### src/rtl/writeback_unit.sv
// -----------------------------------------------------------------------------
// writeback_unit
//
// Write-back end of the register-file write path. Accepts completed results
// from execute (ALU results or load requests), waits for load data from data
// memory, queues committed writes in a small FIFO and drains at most one
// register write per clock. Writes to XZR (register 31) are discarded.
//
// Optional feature (macro WB_FORWARD_EN): combinational forwarding lookup over
// the queued writes and the current output stage.
//
// Ports:
//   clock, reset_n           main clock, asynchronous active-low reset
//   resultValid/resultReady  result handshake from execute
//   regWriteIn, memToReg     result writes a register / result is a load
//   destReg, aluResult       destination register and ALU value
//   memData, memDataValid    load data and its single-cycle valid pulse
//   regWrite, writeRegister,
//   writeData                registered write port to the register file
//   fifoCount                current write FIFO occupancy
//   busy                     FSM not idle or writes still queued
//   lookupReg, fwdHit,
//   fwdData                  forwarding lookup (WB_FORWARD_EN only)
// -----------------------------------------------------------------------------
module writeback_unit #(
    parameter int DEPTH = 4,
    parameter int AW    = 2
) (
    input  logic          clock,
    input  logic          reset_n,
    input  logic          resultValid,
    output logic          resultReady,
    input  logic          regWriteIn,
    input  logic          memToReg,
    input  logic [4:0]    destReg,
    input  logic [31:0]   aluResult,
    input  logic [31:0]   memData,
    input  logic          memDataValid,
    output logic          regWrite,
    output logic [4:0]    writeRegister,
    output logic [31:0]   writeData,
    output logic [AW:0]   fifoCount,
    output logic          busy
`ifdef WB_FORWARD_EN
    ,
    input  logic [4:0]    lookupReg,
    output logic          fwdHit,
    output logic [31:0]   fwdData
`endif
);

    localparam logic [AW:0] DEPTH_C = (AW+1)'(DEPTH);
    localparam logic [4:0]  XZR     = 5'd31;

    typedef enum logic [1:0] {IDLE, WAIT_MEM, HOLD} state_t;

    state_t        state_q, state_d;
    logic [4:0]    load_reg_q, load_reg_d;
    logic [31:0]   hold_data_q, hold_data_d;
    logic [AW-1:0] rd_ptr_q, wr_ptr_q;
    logic [AW:0]   count_q, count_d;
    logic          reg_write_q;
    logic [4:0]    write_reg_q;
    logic [31:0]   write_data_q;

    logic [4:0]    fifo_reg_q  [DEPTH];
    logic [31:0]   fifo_data_q [DEPTH];

    logic          accept, discard, pop, space, push;
    logic [4:0]    push_reg;
    logic [31:0]   push_data;

    assign resultReady = (state_q == IDLE) && (count_q < DEPTH_C);
    assign accept      = resultValid && resultReady;
    assign discard     = !regWriteIn || (destReg == XZR);
    assign pop         = (count_q != '0);
    // Space is judged after this edge's pop, so a full FIFO that drains can
    // still take a push on the same edge.
    assign space       = (count_q < DEPTH_C) || pop;
    assign count_d     = count_q + (AW+1)'(push) - (AW+1)'(pop);

    // NOTE: every signal written here gets a default first, so no latches.
    always_comb begin
        state_d     = state_q;
        load_reg_d  = load_reg_q;
        hold_data_d = hold_data_q;
        push        = 1'b0;
        push_reg    = load_reg_q;
        push_data   = hold_data_q;
        unique case (state_q)
            IDLE: begin
                // resultReady already guarantees room for an ALU push.
                if (accept && !discard) begin
                    if (memToReg) begin
                        load_reg_d = destReg;
                        state_d    = WAIT_MEM;
                    end else begin
                        push      = 1'b1;
                        push_reg  = destReg;
                        push_data = aluResult;
                    end
                end
            end
            WAIT_MEM: begin
                if (memDataValid) begin
                    if (space) begin
                        push      = 1'b1;
                        push_data = memData;
                        state_d   = IDLE;
                    end else begin
                        hold_data_d = memData;
                        state_d     = HOLD;
                    end
                end
            end
            HOLD: begin
                if (space) begin
                    push    = 1'b1;
                    state_d = IDLE;
                end
            end
            default: state_d = IDLE;
        endcase
    end

    // NOTE: sequential state uses non-blocking assignments only.
    always_ff @(posedge clock or negedge reset_n) begin
        if (!reset_n) begin
            state_q      <= IDLE;
            load_reg_q   <= '0;
            hold_data_q  <= '0;
            rd_ptr_q     <= '0;
            wr_ptr_q     <= '0;
            count_q      <= '0;
            reg_write_q  <= 1'b0;
            write_reg_q  <= '0;
            write_data_q <= '0;
        end else begin
            state_q     <= state_d;
            load_reg_q  <= load_reg_d;
            hold_data_q <= hold_data_d;
            count_q     <= count_d;
            reg_write_q <= pop;
            if (pop) begin
                write_reg_q  <= fifo_reg_q[rd_ptr_q];
                write_data_q <= fifo_data_q[rd_ptr_q];
                rd_ptr_q     <= rd_ptr_q + 1'b1;
            end
            if (push) begin
                wr_ptr_q <= wr_ptr_q + 1'b1;
            end
        end
    end

    // NOTE: FIFO storage is not reset; the occupancy count alone says which
    // entries are valid, so reset only has to clear the pointers.
    always_ff @(posedge clock) begin
        if (push) begin
            fifo_reg_q[wr_ptr_q]  <= push_reg;
            fifo_data_q[wr_ptr_q] <= push_data;
        end
    end

    assign regWrite      = reg_write_q;
    assign writeRegister = write_reg_q;
    assign writeData     = write_data_q;
    assign fifoCount     = count_q;
    assign busy          = (state_q != IDLE) || (count_q != '0);

`ifdef WB_FORWARD_EN
    // Scan from oldest (output stage) to youngest (tail) so that later
    // matches override earlier ones.
    logic [AW-1:0] fwd_idx;
    always_comb begin
        fwdHit  = 1'b0;
        fwdData = '0;
        fwd_idx = rd_ptr_q;
        if (reg_write_q && (write_reg_q == lookupReg)) begin
            fwdHit  = 1'b1;
            fwdData = write_data_q;
        end
        for (int i = 0; i < DEPTH; i++) begin
            fwd_idx = rd_ptr_q + AW'(i);
            if (((AW+1)'(i) < count_q) && (fifo_reg_q[fwd_idx] == lookupReg)) begin
                fwdHit  = 1'b1;
                fwdData = fifo_data_q[fwd_idx];
            end
        end
        if (lookupReg == XZR) begin
            fwdHit  = 1'b0;
            fwdData = '0;
        end
    end
`endif

endmodule
### config.mk
export PLATFORM = ihp-sg13g2
export DESIGN_NAME = writeback_unit
export DESIGN_NICKNAME = d
export VERILOG_FILES = /design/src/rtl/writeback_unit.sv
export SDC_FILE = /design/constraint.sdc
export NUM_CORES = 1
export LEC_CHECK = 0
export ABC_AREA = 1
export BUFFER_PORTS_ARGS = -buffer_cell sg13g2_buf_2
export CAP_MARGIN = 20
export CORE_ASPECT_RATIO = 1.75
export CORE_UTILIZATION = 50
export DETAILED_ROUTE_END_ITERATION = 10
export GPL_TIMING_DRIVEN = 0
export HOLD_SLACK_MARGIN = 0.08
export PLACE_DENSITY = 0.74
export SYNTH_ARGS = -nofsm -noshare
export SYNTH_HDL_FRONTEND = slang
export SYNTH_SLANG_ARGS = --single-unit
### constraint.sdc
create_clock -name clock -period 2 [get_ports clock]
set_input_delay 0.2 -clock clock [delete_from_list [all_inputs] [get_ports clock]]
set_output_delay 0.2 -clock clock [all_outputs]
set_load 0.02 [all_outputs]
==> flow_metrics.env, run 1 <==
export IMPL_outcome="complete, but fails checks"
export IMPL_violations="max-fanout violations"
export IMPL_worstSetupPathType="register to register"
export IMPL_overflow=0
export IMPL_cts_root_buf="buf_8"
export IMPL_fp_dieW_um=178
export IMPL_reg2reg_from="fifoCount[2]$_DFF_PN0_"
export IMPL_first_pass_iters=5
export IMPL_grt_max_degree=17
export IMPL_hold_violations=0
export IMPL_top_usage_layer="Metal2"
export IMPL_start_util_pct=51.0
export IMPL_antenna_found_initial=0
export IMPL_wl_per_cell_um=27.0
export IMPL_avgSynthCellArea_sq_um=15.4
export IMPL_grt_setup_unrepaired="false"
export IMPL_post_place_ws_ns=-0.208
export IMPL_remaining_drc_errors=0
export IMPL_rows=65
export IMPL_post_dp_hpwl_um=33400
export IMPL_dpl_cell_area_sq_um=20500
export IMPL_cts_tree="done"
export IMPL_cts_max_path_buffers=3
export IMPL_htreeDepth=5
export IMPL_synthMostInstantiatedCell="nand2_1"
export IMPL_cts_sinks=199
export IMPL_clk_latency_ns=0.37
export IMPL_path_buf_inv=7
export IMPL_crit_family="buffers and inverters"
export IMPL_grt_pass1_vias=8801
export IMPL_grt_use_metal2_pct=30.9
export IMPL_cp_data_required_time_ns=2.26
export IMPL_synth_seq_area_share_pct=54.8
export IMPL_rr_endpoint="fifo_data_q[0][29]$_DFFE_PP_"
export IMPL_drv_cap=0
export IMPL_skew_ns=0.0119
export IMPL_fin_crit_sh_pct=93.1
export IMPL_drv_fanout=1
export IMPL_n_tap_cell=0
export IMPL_p_leak_nw=916
export IMPL_finalPower_w=0.0167
export IMPL_min_to="fifoCount[2]$_DFF_PN0_"
export IMPL_die_area_sq_um=50500
export IMPL_antenna_cells=0
export IMPL_final_antenna_net_count=0
export IMPL_place_congestion=0.556
export IMPL_final_nets=1639
export IMPL_utilization_pct=63.5
export IMPL_yosys_top_cells_area="dfrbpq_1 55%, nand2_1 22%, o21ai_1 5.7%"
export IMPL_r2r_slack_ns=0.14
export IMPL_grt_pass1_wl_um=63600
export IMPL_hold_path_class="primary input to register"
export IMPL_tightest_slew_ns=0.303
export IMPL_path_clk_slew_ns=0.03
export IMPL_die_y_um=285
export IMPL_slew_viol_final=0
export IMPL_ios=118
export IMPL_synth_top_flop_cell="dfrbpq_1"
export IMPL_cp_slowest_cell="dfrbpq_1"
export IMPL_wl_um=42400
export IMPL_area_growth_pct=24.7
export IMPL_cts_buffers_inserted=49
export IMPL_clock_fmax_mhz=537
export IMPL_yosys_warnings=1
export IMPL_drive_gt1_share_pct=13.5
export IMPL_maxSlewHeadroom_pct=87.9
export IMPL_stdcell_area_sq_um=22200
export IMPL_synth_top_cell_area_share_pct=54.8
export IMPL_coreArea_sq_um=34900
export IMPL_min_from="memToReg"
export IMPL_synthCells=1157
export IMPL_synth_seq_cells=199
export IMPL_drtIter0Drc=485
export IMPL_layout_setup_ws_ns=0.139
export IMPL_worstPathCellList="inv_2, nand2_2, nor2_2, nand3_1, buf_4, buf_1, a21oi_1, buf_4, buf_2, buf_8, buf_1, nand2_1, nand2_1"
export IMPL_n_fill_cell=1860
export IMPL_end_kind="register"
export IMPL_min_period_ns=1.86
export IMPL_netlist_area_sq_um=17800
export IMPL_start_kind="register"
export IMPL_arrival_ns=2.12
export IMPL_whs_path_depth=4
export IMPL_port_buffers=117
export IMPL_grtUsagemetal4_pct=0.236
export IMPL_setup_viol=0
export IMPL_use_metal3_pct=15.6
export IMPL_crit_fanout=8
export IMPL_grt_use_total_pct=11.3
export IMPL_fin_setup_tns_ns=0
export IMPL_timing_critical_path_slowest_cell_delay_ns=0.19
export IMPL_power_density_nw_per_um2=752
export IMPL_vdd_ir_drop_max_uv=16100
export IMPL_r2r_cells=13
export IMPL_synth_top_cells_by_count="537 x nand2_1, 199 x dfrbpq_1, 111 x o21ai_1"
export IMPL_yosysUniqueCellTypes=21
export IMPL_num_vias=8999
export IMPL_yosysTopAreaCell="dfrbpq_1"
export IMPL_viasPerCell=5.74
==> where the power goes <==
group | internal (W) | total, W | switching (W)
Clock | 0.00239 | 0.00364 | 0.00125
Combinational | 0.00179 | 0.00456 | 0.00277
Sequential | 0.00792 | 0.00849 | 0.000565
==> routing by layer <==
metal	wire, um	share of wire (%)
Metal2	23400	55
Metal3	16700	39
Metal4	2280	5.4
Metal5	0	0
==> state kept, by name, summed over array words and instances (netlist names) <==
signal,cells
writeRegister,5
state_q,1
load_reg_q,5
writeData,32
rd_ptr_q,2
regWrite,1
fifo_data_q,128
fifoCount,3
fifo_reg_q,20
wr_ptr_q,2
==> cell usage in the layout (no fill, tap or decap), drive strengths merged, types with 5 or more instances in the layout <==
cell type and count:
nand2 539, buf 333, dfrbpq 199, tiehi 148, o21ai 111, inv 58
nor2 43, a21oi 43, mux2 42, nand4 38, dlygate4sd3 5
==> worst min-delay path, delay by kind of cell <==
family                 cells  cell delay [ns]
AO/OA/AOI/OAI              1             0.08
buffers and inverters      1             0.07
AND/OR/NAND/NOR            2             0.13
==> layout make-up <==
cell class	count	area [sq um]	share of cell area, %
clock inverters	7	38.1	0.172
plain buffers	80	827	3.73
flip-flops and latches	199	9750	44.0
multi-input cells	826	6930	31.2
repair buffers	209	1780	8.03
tie cells	148	1070	4.84
clock buffers	49	1500	6.78
inverters	51	279	1.26
==> logic make-up (layout without fill, tap and decap cells) <==
logic type	Yosys count	count (layout)	synth area share, %
AND/OR/NAND/NOR	626	626	26.4
flip-flops	199	199	54.8
AO/OA/AOI/OAI	154	154	7.88
buffers and inverters	131	396	6.22
multiplexers	42	42	4.28
XOR/XNOR	4	4	0.326
other	1	148	0.0408
==> worst max path at each step <==
| stage | start | end | cells after the start |
|---|---|---|---|
| 2_1_floorplan | fifoCount[2]$_DFF_PN0_ | fifo_data_q[1][22]$_DFFE_PP_ | 10 |
| 3_3_place_gp | memToReg | fifo_data_q[2][24]$_DFFE_PP_ | 8 |
| 3_5_place_dp | resultValid | fifo_data_q[0][11]$_DFFE_PP_ | 13 |
| 4_1_cts | fifoCount[2]$_DFF_PN0_ | fifo_data_q[0][3]$_DFFE_PP_ | 13 |
| 5_1_grt | fifoCount[2]$_DFF_PN0_ | fifo_data_q[0][25]$_DFFE_PP_ | 13 |
| 6_report | fifoCount[2]$_DFF_PN0_ | fifo_data_q[0][29]$_DFFE_PP_ | 13 |
==> through the flow <==
step           cells  hold WS [ns]
2_1_floorplan   1304         0.260
3_3_place_gp    1421         0.270
3_5_place_dp    1506         0.278
4_1_cts         1567         0.115
5_1_grt         1569         0.140
6_report        1569         0.137
==> timing repair <==
action	in CTS	in global routing
hold endpoints to repair	5	0
gates resized for setup	1	3
setup endpoints to repair	24	46
pin swaps	0	2
hold buffers	5	0
setup buffers	0	2
Power figures use the tool's default switching activity.
==> run 2, diff against run 1 <==
--- a/config.mk
+++ b/config.mk
@@ -14,6 +14,7 @@
 export GPL_TIMING_DRIVEN = 0
 export HOLD_SLACK_MARGIN = 0.08
 export PLACE_DENSITY = 0.74
+export SKIP_LAST_GASP = 1
 export SYNTH_ARGS = -nofsm -noshare
 export SYNTH_HDL_FRONTEND = slang
 export SYNTH_SLANG_ARGS = --single-unit
==> constraint.sdc (replaced) <==
create_clock -name clock -period 1.9 [get_ports clock]
set_input_delay 0.19 -clock clock [delete_from_list [all_inputs] [get_ports clock]]
set_output_delay 0.19 -clock clock [all_outputs]
set_load 0.02 [all_outputs]
==> run 2 against run 1 <==
Compared with the run above: routed wire length is essentially flat; setup slack got worse by 0.012 ns; the flow still finishes with violations (max-fanout violations); global-route usage barely moved; flip-flop and latch count is the same; hold slack lost 0.0046 ns; register-to-register slack barely moved; largest cell class unchanged.
==> flow_metrics.env, run 2 (same netlist as run 1, synthesis figures left out) <==
export IMPL_cp_data_required_time_ns=2.15
export IMPL_rows=65
export IMPL_area_growth_pct=24.8
export IMPL_final_antenna_net_count=0
export IMPL_path_clk_slew_ns=0.03
export IMPL_p_leak_nw=915
export IMPL_layout_common_cells="537 x nand2_1, 199 x dfrbpq_1, 148 x tiehi"
export IMPL_grt_max_degree=17
export IMPL_end_kind="register"
export IMPL_skew_ns=0.0126
export IMPL_worstSetupPathType="primary input to register"
export IMPL_cts_sinks=199
export IMPL_grt_pass1_wl_um=63700
export IMPL_vdd_ir_drop_max_uv=17600
export IMPL_wl_per_cell_um=27.0
export IMPL_num_vias=9066
export IMPL_post_dp_hpwl_um=33400
export IMPL_overflow=0
export IMPL_drive_gt1_share_pct=13.8
export IMPL_outcome="complete, but fails checks"
export IMPL_grt_use_total_pct=11.3
export IMPL_clock_fmax_mhz=564
export IMPL_place_congestion=0.556
export IMPL_start_util_pct=51.0
export IMPL_coreArea_sq_um=34900
export IMPL_die_y_um=285
export IMPL_finalPower_w=0.0176
export IMPL_arrival_ns=2.03
export IMPL_antenna_found_initial=0
export IMPL_cts_tree="done"
export IMPL_die_area_sq_um=50500
export IMPL_start_kind="primary input"
export IMPL_largest_reg_flops=128
export IMPL_n_tap_cell=0
export IMPL_viasPerCell=5.77
export IMPL_first_pass_iters=4
export IMPL_wl_um=42300
export IMPL_grt_pass1_vias=8795
export IMPL_cts_max_path_buffers=3
export IMPL_cts_buffers_inserted=49
export IMPL_fp_dieW_um=178
export IMPL_stdcell_area_sq_um=22200
export IMPL_antenna_cells=0
export IMPL_setup_viol=0
export IMPL_whs_path_depth=5
export IMPL_drv_cap=0
export IMPL_final_nets=1640
export IMPL_layout_setup_ws_ns=0.127
export IMPL_slew_viol_final=0
export IMPL_hold_ws_ns=0.132
export IMPL_drv_fanout=1
export IMPL_clk_latency_ns=0.38
export IMPL_dpl_cell_area_sq_um=20500
export IMPL_top_register="fifo_data_q"
export IMPL_violations="max-fanout violations"
export IMPL_hold_violations=0
export IMPL_port_buffers=117
export IMPL_min_period_ns=1.77
export IMPL_maxSlewHeadroom_pct=88.0
export IMPL_remaining_drc_errors=0
export IMPL_post_place_ws_ns=-0.298
export IMPL_r2r_cells=12
export IMPL_grt_setup_unrepaired="false"
export IMPL_crit_fanout=8
export IMPL_drtIter0Drc=464
export IMPL_ios=118
export IMPL_cts_root_buf="buf_8"
export IMPL_power_density_nw_per_um2=792
export IMPL_htreeDepth=5
export IMPL_utilization_pct=63.6
export IMPL_tightest_slew_ns=0.301
export IMPL_hold_path_class="primary input to register"
export IMPL_fin_crit_sh_pct=93.3
export IMPL_layout_commonest_cell="nand2_1"
run 2: cell types whose count changed in the layout (fill, tap and decap cells not counted), sizes merged:
cell	previous run	this run
buf	333	334
run 2: cell type report:
class                           count  area [sq um]
Clock buffer                       49          1500
Fill cell                        1862         12700
Tie cell                          148          1070
Multi-Input combinational cell    826          6930
Buffer                             80           827
Timing Repair Buffer              210          1800
Clock inverter                      7          38.1
Inverter                           51           279
Sequential cell                   199          9750
run 2: report_power, final:
group          switching, W  total, W  internal, W
sequential         0.000595   0.00894      0.00834
combinational       0.00292   0.00481      0.00189
clock               0.00133   0.00384      0.00251
total               0.00484    0.0176       0.0127
run 2: worst paths after layout:
path / end / startpoint / slack, ns
max in group asynchronous: writeRegister[2]$_DFFE_PN0P_ / reset_n / 1.10
min reg2reg: rd_ptr_q[1]$_DFFE_PN0P_ / rd_ptr_q[1]$_DFFE_PN0P_ / 0.28
min in group asynchronous: writeData[16]$_DFFE_PN0P_ / reset_n / 0.19
max reg2reg: fifo_data_q[3][26]$_DFFE_PP_ / fifoCount[2]$_DFF_PN0_ / 0.14
min: fifo_data_q[0][7]$_DFFE_PP_ / memData[7] / 0.13
max: fifo_data_q[2][12]$_DFFE_PP_ / destReg[3] / 0.13
run 2: routing by layer:
| metal | vias to the layer above | routed length (um) | GRT usage [%] |
|---|---|---|---|
| Metal1 | 4531 | - | - |
| Metal2 | 4204 | 23400 | 30.9 |
| Metal3 | 329 | 16600 | 15.6 |
| Metal4 | 2 | 2310 | 0.236 |
| Metal5 | - | 34 | 0 |
run 2: repair_timing:
action                                  in CTS  in global routing
gates resized for setup                      3                  5
setup buffers                                1                  2
endpoints found under the setup margin      24                 75
endpoints found under the hold margin        5                  0
hold buffers                                 5                  0
pin swaps                                    1                  1
run 2: metrics by stage:
stage	instances	TNS, ns
after floorplan	1304	0
after global placement	1421	0
after detailed placement	1506	-8.01
final	1570	0
after CTS	1568	0
after global routing	1570	0
run 2: worst max-delay path: stages:
cell and delay (ns):
dlygate4sd3_1 0.35, buf_2 0.09, nand2_1 0.07, nor2b_1 0.06, nand2_1 0.09, nand3_1 0.08
buf_1 0.10, nand2_2 0.12, nand2_1 0.07, buf_4 0.10, buf_1 0.18, buf_4 0.16
buf_1 0.20, nand2_1 0.09, nand2_1 0.05
==> run 3, diff against run 2 <==
--- a/config.mk
+++ b/config.mk
@@ -9,6 +9,7 @@
 export BUFFER_PORTS_ARGS = -buffer_cell sg13g2_buf_2
 export CAP_MARGIN = 20
 export CORE_ASPECT_RATIO = 1.75
+export CORE_MARGIN = 20
 export CORE_UTILIZATION = 50
 export DETAILED_ROUTE_END_ITERATION = 10
 export GPL_TIMING_DRIVEN = 0
==> run 3 against run 2 <==
Compared with the run above: the flow still finishes with violations (max-fanout violations); flip-flop and latch count unchanged; sequential power barely moved; clock skew down 0.0027 ns; highest routed layer is now Metal4; routed wire length is 1.4% higher; fmax down 2.2%; global-route usage down 0.41 points; combinational power is essentially flat; core utilization barely moved; total power hardly changed; cell count shrank 0.13%.
==> flow_metrics.env, run 3 (same netlist as run 1, synthesis figures left out) <==
export IMPL_n_tap_cell=0
export IMPL_num_vias=8969
export IMPL_cts_tree="done"
export IMPL_wl_per_cell_um=27.4
export IMPL_vdd_ir_drop_max_uv=14900
export IMPL_p_sw_w=0.00483
export IMPL_fin_crit_sh_pct=95.5
export IMPL_final_antenna_net_count=0
export IMPL_hold_violations=0
export IMPL_fin_setup_tns_ns=0
export IMPL_crit_fanout=8
export IMPL_internal_power_w=0.0127
export IMPL_comb_power_share_pct=27.3
export IMPL_layout_common_cells="537 x nand2_1, 199 x dfrbpq_1, 148 x tiehi"
export IMPL_hold_ws_ns=0.121
export IMPL_port_buffers=117
export IMPL_start_kind="register"
export IMPL_utilization_pct=63.6
export IMPL_violations="max-fanout violations"
export IMPL_path_clk_slew_ns=0.03
export IMPL_power_density_nw_per_um2=792
export IMPL_antenna_cells=0
export IMPL_slew_viol_final=0
export IMPL_power_frac_seq_pct=50.9
export IMPL_place_congestion=0.552
export IMPL_dpl_cell_area_sq_um=20500
export IMPL_largest_reg_flops=128
export IMPL_coreArea_sq_um=34900
export IMPL_start_util_pct=51.0
export IMPL_instances_no_fill=1568
export IMPL_grt_use_total_pct=10.9
export IMPL_final_nets=1638
export IMPL_layout_commonest_cell="nand2_1"
export IMPL_dp_cells=1506
export IMPL_die_y_um=290
export IMPL_cts_max_path_buffers=3
export IMPL_switching_share_pct=27.5
export IMPL_setup_viol=0
export IMPL_maxSlewHeadroom_pct=87.6
export IMPL_wl_um=42900
export IMPL_end_kind="register"
export IMPL_r2r_cells=13
export IMPL_skew_ns=0.00990
export IMPL_grt_pass1_vias=8720
export IMPL_whs_path_depth=4
export IMPL_cts_sinks=199
export IMPL_top_register="fifo_data_q"
export IMPL_outcome="complete, but fails checks"
export IMPL_ios=118
export IMPL_grt_max_degree=17
export IMPL_grt_pass1_wl_um=64500
export IMPL_drv_cap=0
export IMPL_fp_dieW_um=183
export IMPL_clock_fmax_mhz=551
export IMPL_drive_gt1_share_pct=13.9
export IMPL_min_period_ns=1.81
export IMPL_arrival_ns=2.06
export IMPL_worstSetupPathType="register to register"
export IMPL_remaining_drc_errors=0
export IMPL_cp_data_required_time_ns=2.15
export IMPL_clockPowerShare_pct=21.8
export IMPL_clk_latency_ns=0.38
export IMPL_stdcell_area_sq_um=22200
export IMPL_tightest_slew_ns=0.311
export IMPL_cts_buffers_inserted=49
export IMPL_antenna_found_initial=0
export IMPL_overflow=0
export IMPL_drv_fanout=1
export IMPL_htreeDepth=5
export IMPL_rows=65
export IMPL_post_dp_hpwl_um=33600
export IMPL_hold_path_class="primary input to register"
export IMPL_grt_setup_unrepaired="false"
export IMPL_drtIter0Drc=528
export IMPL_die_area_sq_um=52900
export IMPL_area_growth_pct=24.7
export IMPL_first_pass_iters=5
export IMPL_p_leak_nw=914
export IMPL_cts_root_buf="buf_8"
export IMPL_viasPerCell=5.72
## run 3: path summary, 6_finish.rpt
path,endpoint,slack [ns],startpoint
min,fifoCount[2]$_DFF_PN0_,0.12,memToReg
max reg2reg,fifo_data_q[0][20]$_DFFE_PP_,0.09,fifoCount[2]$_DFF_PN0_
max in group asynchronous,writeRegister[2]$_DFFE_PN0P_,1.09,reset_n
min reg2reg,fifo_reg_q[0][0]$_DFFE_PP_,0.29,fifo_reg_q[0][0]$_DFFE_PP_
max,fifo_data_q[0][20]$_DFFE_PP_,0.09,fifoCount[2]$_DFF_PN0_
min in group asynchronous,writeData[15]$_DFFE_PN0P_,0.19,reset_n
## run 3: what timing repair did
action | CTS | global route
pin swaps | 1 | 0
hold endpoints to repair | 5 | 0
setup endpoints to repair | 25 | 64
setup buffers | 1 | 0
hold buffers | 5 | 0
resized for setup | 2 | 9
## run 3: cell type report
type	instances	area (sq um)
buffer	80	827
inverter	51	279
tie	148	1070
clock buffer	49	1500
clock inverter	7	38.1
multi-input combinational	826	6930
sequential	199	9750
fill	1833	12700
timing repair buffer	208	1790
## run 3: per-stage QoR
step / setup WS (ns) / total power (W)
finish: 0.0862 / 0.0176
global route: 0.00507 / 0.0184
CTS: 0.00296 / 0.0176
detailed placement: -0.343 / 0.0137
global placement: 0.389 / 0.0133
floorplan: 0.757 / 0.0119
## run 3: worst max-delay path, stage by stage, from the launching register on
cell and delay (ns):
dfrbpq_1 0.20, inv_2 0.05, nand2_2 0.08, nor2_2 0.16, nand3_1 0.16, buf_4 0.12, buf_1 0.15, a21oi_1 0.11
buf_4 0.12, buf_4 0.15, buf_8 0.10, buf_2 0.14, nand2_1 0.09, nand2_1 0.05
## run 3: routing by layer
| layer | GRT usage (%) | wire length [um] | vias to the layer above |
|---|---|---|---|
| Metal5 | 0 | 0 | - |
| Metal1 | - | - | 4521 |
| Metal3 | 14.9 | 16800 | 369 |
| Metal2 | 30.1 | 23100 | 4079 |
| Metal4 | 0.403 | 3030 | 0 |
## run 3: power by group through the flow
stage               Combinational, W  Clock [W]  Sequential, W
global route                 0.00533    0.00401        0.00906
global placement             0.00439          0        0.00892
CTS                          0.00481    0.00384        0.00894
floorplan                    0.00288          0        0.00902
finish                       0.00480    0.00383        0.00894
detailed placement           0.00475          0        0.00897
